===== src/rtl/cordic_phase_scheduler.sv =====
// cordic_phase_scheduler
//
// Time-shares one atan CORDIC pipeline (x, y -> phase) between NUM_CH IQ sample
// streams. A round-robin arbiter grants at most one sample per clock. The granted
// sample is registered onto cordic_x_o/cordic_y_o. Its channel id travels down a
// tag delay line that is matched to the CORDIC latency, so each returned phase
// leaves labelled with the channel that produced it.
//
// Ports
//   clk_i        system clock
//   areset_i     asynchronous active-high reset
//   sched_en_i   1 = new grants allowed; 0 = stop granting, in-flight results drain
//   ch_valid_i   per-channel sample valid
//   ch_x_i       per-channel I sample, channel i at [i*DW +: DW]
//   ch_y_i       per-channel Q sample, same packing
//   ch_ready_o   one-hot grant (combinational)
//   cordic_x_o   registered x to the CORDIC
//   cordic_y_o   registered y to the CORDIC
//   cordic_q_i   phase result returned by the CORDIC
//   out_valid_o  single-cycle pulse per returned phase
//   out_ch_o     channel of out_phase_o
//   out_phase_o  phase result
//   busy_o       any tag in flight or output register valid
//
// Optional feature, macro CORDIC_SCHED_STATS_EN:
//   stats_clr_i  synchronous clear of the issue counters
//   stats_cnt_o  per-channel saturating 16-bit issue counters, channel i at [i*16 +: 16]

module cordic_phase_scheduler #(
    parameter int unsigned NUM_CH     = 2,
    parameter int unsigned DW         = 12,
    parameter int unsigned CORDIC_LAT = 14,
    parameter int unsigned CHW        = (NUM_CH > 1) ? $clog2(NUM_CH) : 1
) (
    input  logic                 clk_i,
    input  logic                 areset_i,
    input  logic                 sched_en_i,
    input  logic [NUM_CH-1:0]    ch_valid_i,
    input  logic [NUM_CH*DW-1:0] ch_x_i,
    input  logic [NUM_CH*DW-1:0] ch_y_i,
    output logic [NUM_CH-1:0]    ch_ready_o,
    output logic [DW-1:0]        cordic_x_o,
    output logic [DW-1:0]        cordic_y_o,
    input  logic [DW-1:0]        cordic_q_i,
    output logic                 out_valid_o,
    output logic [CHW-1:0]       out_ch_o,
    output logic [DW-1:0]        out_phase_o,
`ifdef CORDIC_SCHED_STATS_EN
    input  logic                 stats_clr_i,
    output logic [NUM_CH*16-1:0] stats_cnt_o,
`endif
    output logic                 busy_o
);

    // ------------------------------------------------------------------
    // Round-robin arbiter
    // ------------------------------------------------------------------
    logic [CHW-1:0] rr_q, rr_d;
    logic           grant_vld;
    logic [CHW-1:0] grant_id;
    logic [DW-1:0]  grant_x;
    logic [DW-1:0]  grant_y;

    // Two passes: channels above rr_q first, then wrap to channels 0..rr_q.
    // The first valid channel found wins, so this is a rotating priority search.
    always_comb begin
        grant_vld  = 1'b0;
        grant_id   = '0;
        grant_x    = '0;
        grant_y    = '0;
        ch_ready_o = '0;
        if (sched_en_i) begin
            for (int i = 0; i < int'(NUM_CH); i++) begin
                if (!grant_vld && ch_valid_i[i] && (CHW'(i) > rr_q)) begin
                    grant_vld     = 1'b1;
                    grant_id      = CHW'(i);
                    grant_x       = ch_x_i[i*DW +: DW];
                    grant_y       = ch_y_i[i*DW +: DW];
                    ch_ready_o[i] = 1'b1;
                end
            end
            for (int i = 0; i < int'(NUM_CH); i++) begin
                if (!grant_vld && ch_valid_i[i] && (CHW'(i) <= rr_q)) begin
                    grant_vld     = 1'b1;
                    grant_id      = CHW'(i);
                    grant_x       = ch_x_i[i*DW +: DW];
                    grant_y       = ch_y_i[i*DW +: DW];
                    ch_ready_o[i] = 1'b1;
                end
            end
        end
    end

    // A grant is only ever raised on a valid channel, so grant_vld is the transfer.
    assign rr_d = grant_vld ? grant_id : rr_q;

    always_ff @(posedge clk_i or posedge areset_i) begin
        if (areset_i) begin
            rr_q <= CHW'(NUM_CH - 1);
        end else begin
            rr_q <= rr_d;
        end
    end

    // ------------------------------------------------------------------
    // Issue register
    // ------------------------------------------------------------------
    logic [DW-1:0] cordic_x_q, cordic_x_d;
    logic [DW-1:0] cordic_y_q, cordic_y_d;

    // x/y hold when idle so the CORDIC input does not toggle needlessly.
    assign cordic_x_d = grant_vld ? grant_x : cordic_x_q;
    assign cordic_y_d = grant_vld ? grant_y : cordic_y_q;

    always_ff @(posedge clk_i or posedge areset_i) begin
        if (areset_i) begin
            cordic_x_q <= '0;
            cordic_y_q <= '0;
        end else begin
            cordic_x_q <= cordic_x_d;
            cordic_y_q <= cordic_y_d;
        end
    end

    assign cordic_x_o = cordic_x_q;
    assign cordic_y_o = cordic_y_q;

    // ------------------------------------------------------------------
    // Tag delay line
    // Stage 0 is loaded alongside cordic_x/cordic_y. CORDIC_LAT further stages
    // bring the tag to index CORDIC_LAT in the same cycle as the matching cordic_q_i.
    // ------------------------------------------------------------------
    logic           tag_vld_q [CORDIC_LAT+1];
    logic [CHW-1:0] tag_id_q  [CORDIC_LAT+1];

    always_ff @(posedge clk_i or posedge areset_i) begin
        if (areset_i) begin
            for (int k = 0; k <= int'(CORDIC_LAT); k++) begin
                tag_vld_q[k] <= 1'b0;
                tag_id_q[k]  <= '0;
            end
        end else begin
            tag_vld_q[0] <= grant_vld;
            tag_id_q[0]  <= grant_id;
            for (int k = 1; k <= int'(CORDIC_LAT); k++) begin
                tag_vld_q[k] <= tag_vld_q[k-1];
                tag_id_q[k]  <= tag_id_q[k-1];
            end
        end
    end

    // ------------------------------------------------------------------
    // Output register
    // ------------------------------------------------------------------
    logic           out_valid_q, out_valid_d;
    logic [CHW-1:0] out_ch_q, out_ch_d;
    logic [DW-1:0]  out_phase_q, out_phase_d;

    always_comb begin
        out_valid_d = tag_vld_q[CORDIC_LAT];
        out_ch_d    = out_ch_q;
        out_phase_d = out_phase_q;
        if (tag_vld_q[CORDIC_LAT]) begin
            out_ch_d    = tag_id_q[CORDIC_LAT];
            out_phase_d = cordic_q_i;
        end
    end

    always_ff @(posedge clk_i or posedge areset_i) begin
        if (areset_i) begin
            out_valid_q <= 1'b0;
            out_ch_q    <= '0;
            out_phase_q <= '0;
        end else begin
            out_valid_q <= out_valid_d;
            out_ch_q    <= out_ch_d;
            out_phase_q <= out_phase_d;
        end
    end

    assign out_valid_o = out_valid_q;
    assign out_ch_o    = out_ch_q;
    assign out_phase_o = out_phase_q;

    // Busy covers every sample from issue until its result has been presented.
    always_comb begin
        busy_o = out_valid_q;
        for (int k = 0; k <= int'(CORDIC_LAT); k++) begin
            busy_o = busy_o | tag_vld_q[k];
        end
    end

`ifdef CORDIC_SCHED_STATS_EN
    // ------------------------------------------------------------------
    // Per-channel saturating issue counters
    // ------------------------------------------------------------------
    logic [15:0] stats_q [NUM_CH];
    logic [15:0] stats_d [NUM_CH];

    // A clear wins over a transfer in the same cycle.
    always_comb begin
        for (int i = 0; i < int'(NUM_CH); i++) begin
            stats_d[i] = stats_q[i];
            if (stats_clr_i) begin
                stats_d[i] = '0;
            end else if (grant_vld && (grant_id == CHW'(i)) && (stats_q[i] != 16'hFFFF)) begin
                stats_d[i] = stats_q[i] + 16'd1;
            end
        end
    end

    always_ff @(posedge clk_i or posedge areset_i) begin
        if (areset_i) begin
            for (int i = 0; i < int'(NUM_CH); i++) begin
                stats_q[i] <= '0;
            end
        end else begin
            for (int i = 0; i < int'(NUM_CH); i++) begin
                stats_q[i] <= stats_d[i];
            end
        end
    end

    always_comb begin
        stats_cnt_o = '0;
        for (int i = 0; i < int'(NUM_CH); i++) begin
            stats_cnt_o[i*16 +: 16] = stats_q[i];
        end
    end
`endif

endmodule


===== config.mk =====
export PLATFORM = asap7
export DESIGN_NAME = cordic_phase_scheduler
export DESIGN_NICKNAME = d
export VERILOG_FILES = /design/src/rtl/cordic_phase_scheduler.sv
export SDC_FILE = /design/constraint.sdc
export NUM_CORES = 1
export LEC_CHECK = 0
export ABC_AREA = 1
export BUFFER_PORTS_ARGS = -buffer_cell BUFx3_ASAP7_75t_R
export CORE_MARGIN = 1.5
export CORE_UTILIZATION = 30
export CORNER = BC
export CTS_CLUSTER_DIAMETER = 10
export DETAILED_ROUTE_END_ITERATION = 10
export GPL_TIMING_DRIVEN = 0
export PLACE_DENSITY = 0.54
export REMOVE_ABC_BUFFERS = 1
export SYNTH_ARGS = -nofsm -noshare
export SYNTH_HDL_FRONTEND = slang
export SYNTH_SLANG_ARGS = --single-unit

===== constraint.sdc =====
# times in ps, capacitances in fF
create_clock -name clk_i -period 260 [get_ports clk_i]
set_input_delay 39 -clock clk_i [delete_from_list [all_inputs] [get_ports clk_i]]
set_output_delay 39 -clock clk_i [all_outputs]
set_load 3 [all_outputs]

==> reports/metrics.csv <==
metric;value;unit
io_buffer_count;105;
m3_length;551;um
skew;2.97;ps
clk_pin_slew;20;ps
cts_tree;done;
wire_per_inst;1.78;um
start_util;0.303;
die_y;16.9;um
synth_fa_ha_area_frac;0;
final_cell_mix;BUFx3 (116), INVx1 (93), DFFASRHQNx1 (69), TIEHIx1 (69), NAND2x1 (38);
period_share;0.942;
crit_path_max_fanout;27;
wl;1200;um
ant_nets;0;
wl_m4;174;um
layout-drive-gt1-share;0.340;
synth_area;58.0;um^2
grt_usage;0.0531;
numClockSinks;69;
fill_cells;939;
cts-htree-levels;3;
hold_path_class;input pin to async pin;
synth_cells;377;
syn2layout_area_growth;31.0;%
layout_commonest_cell;BUFx3;
dp_hpwl;851;um
end_kind;output pin;
fp-row-count;51;
worstPathArrival;206;ps
worst-slew-pin-transition;236;ps
stdcell_area;76.0;um^2
gp_congestion;0.511;
hold_violations;0;
drv_slew;0;
total_power;1.16;mW
drt_iter0_markers;88;
whs;7.53;ps
placed_area;71.3;um^2
clk_latency;48;ps
ys_async_sr_fraction;1.00;
avgSynthCellArea;0.154;um^2
synth.yosys.seq_area_share;0.451;
drc;0;
cap_violations;0;
max-vdd-ir-drop;4310;uV
synth_comb_area_leader;simple AND/OR/NAND/NOR gates;
n_antenna_cell;0;
grt_max_degree;38;
worstPathRequired;221;ps
synth_simple_gate_area_share;0.295;
ys_types;18;
fmax;4.08;GHz
setup_viol;0;
power_density;15300;nW/um^2
nNetsFinal;633;
synth-compound-area-share;0.142;
rsz0062_at_grt;false;
worstSetupStartpointType;input pin;
grt_pass1_vias;3559;
dr_total_vias;3670;
crit_type;input pin to output pin;
die_area;286;um^2
routed_via_density;5.44;
yosysWarnings;1;
cts_buffers;9;
ys.flop_type;DFFASRHQNx1;
status;complete, no violations;
die_w;16.9;um
post-route-min-period;245;ps
pin_count;106;
synth_seq_cells;69;
clock_path_buffers;2;
synth_xor_area_frac;0;
grt_remaining_overflow;0;
root_buffer;BUFx4;
p_leak;35.4;nW
wl_m2;429;um
grt_pass1_wl;1890;um
rrSetupSlack;31;ps
core;191;um^2
final_util;0.398;
slew_headroom;0.262;
drtPass1Iterations;2;
[layout make-up]
cell class / instances / area [um^2] / share of cell area
multi-input combinational: 192 / 25.7 / 0.339
clock inverter: 7 / 1.39 / 0.0182
inverter: 97 / 4.32 / 0.0568
sequential: 69 / 26.2 / 0.344
clock buffer: 9 / 0.919 / 0.0121
timing repair buffer: 130 / 11.5 / 0.151
tie: 69 / 3.02 / 0.0397
tap: 102 / 2.97 / 0.0391
[stage by stage]
stage               TNS (ps)  setup slack (ps)  std cells
global placement       -2063              -116        631
detailed placement     -2126              -119        632
finish                     0              15.1        675
CTS                        0              2.36        666
global route               0              7.94        675
floorplan               -879             -58.9        424
[sequential cells by signal, summed over array words and instances (netlist names)]
name / cells
out_phase_o: 12
out_valid_d: 1
rr_q: 1
tag_vld_q: 14
out_ch_o: 1
cordic_y_o: 12
cordic_x_o: 12
tag_id_q: 15
out_valid_o: 1
[cells in the mapped netlist (3+ instances only)]
master       instances  area [um^2]
AOI21x1             24         2.80
NAND3x2             20         5.83
NAND2x2             22         3.21
AO21x1              14         1.22
INVx1               94         4.11
NAND3x1              5        0.802
AOI211x1            24         4.20
NAND2x1             37         3.24
NOR3x1               4        0.642
BUFx2               15         1.09
NOR2x1              37         3.24
DFFASRHQNx1         69         26.2
INVx2                3        0.175
[critical path: stages]
cell	delay (ps)
BUFx4f	28
NAND2x2	62
INVx2	22
NAND2x2	17
INVx2	8
BUFx3	16
[metal layers]
layer,part of all wire,vias to the layer above,track usage
M1,-,1428,-
M2,0.36,2000,0.106
M3,0.46,195,0.0983
M4,0.14,47,0.0432
M5,0.039,0,0.0143
M6,0,0,0
M7,0,-,0
[kinds of logic (layout without fill, tap and decap cells)]
| logic type | after synthesis | count (layout) |
|---|---|---|
| AO/OA/AOI/OAI | 62 | 62 |
| flip-flops | 69 | 69 |
| buffers and inverters | 118 | 243 |
| AND/OR/NAND/NOR | 127 | 130 |
| other | 1 | 69 |
[power by group]
part | internal (mW) | switching, mW
Clock | 0.107 | 0.178
Combinational | 0.184 | 0.270
Sequential | 0.396 | 0.0276
Total | 0.686 | 0.476
[worst paths after layout]
kind / start / endpoint / cells after the start
max: sched_en_i / ch_ready_o[1] / 6
min: areset_i / out_phase_o[5] / 2
max reg2reg: rr_q / cordic_y_o[9] / 6
min reg2reg: tag_id_q[2] / tag_id_q[1] / 1
max in group asynchronous: areset_i / rr_q / 3
min in group clk_i: ch_x_i[17] / cordic_x_o[5] / 5
[timing repair]
item	in CTS	in global routing
setup endpoints to repair	29	2
pin swaps	4	2
gates resized for setup	1	3
cloned	3	0
setup buffers	3	9
hold endpoints to repair	12	0
hold buffers	12	0
Power figures use the tool's default switching activity.
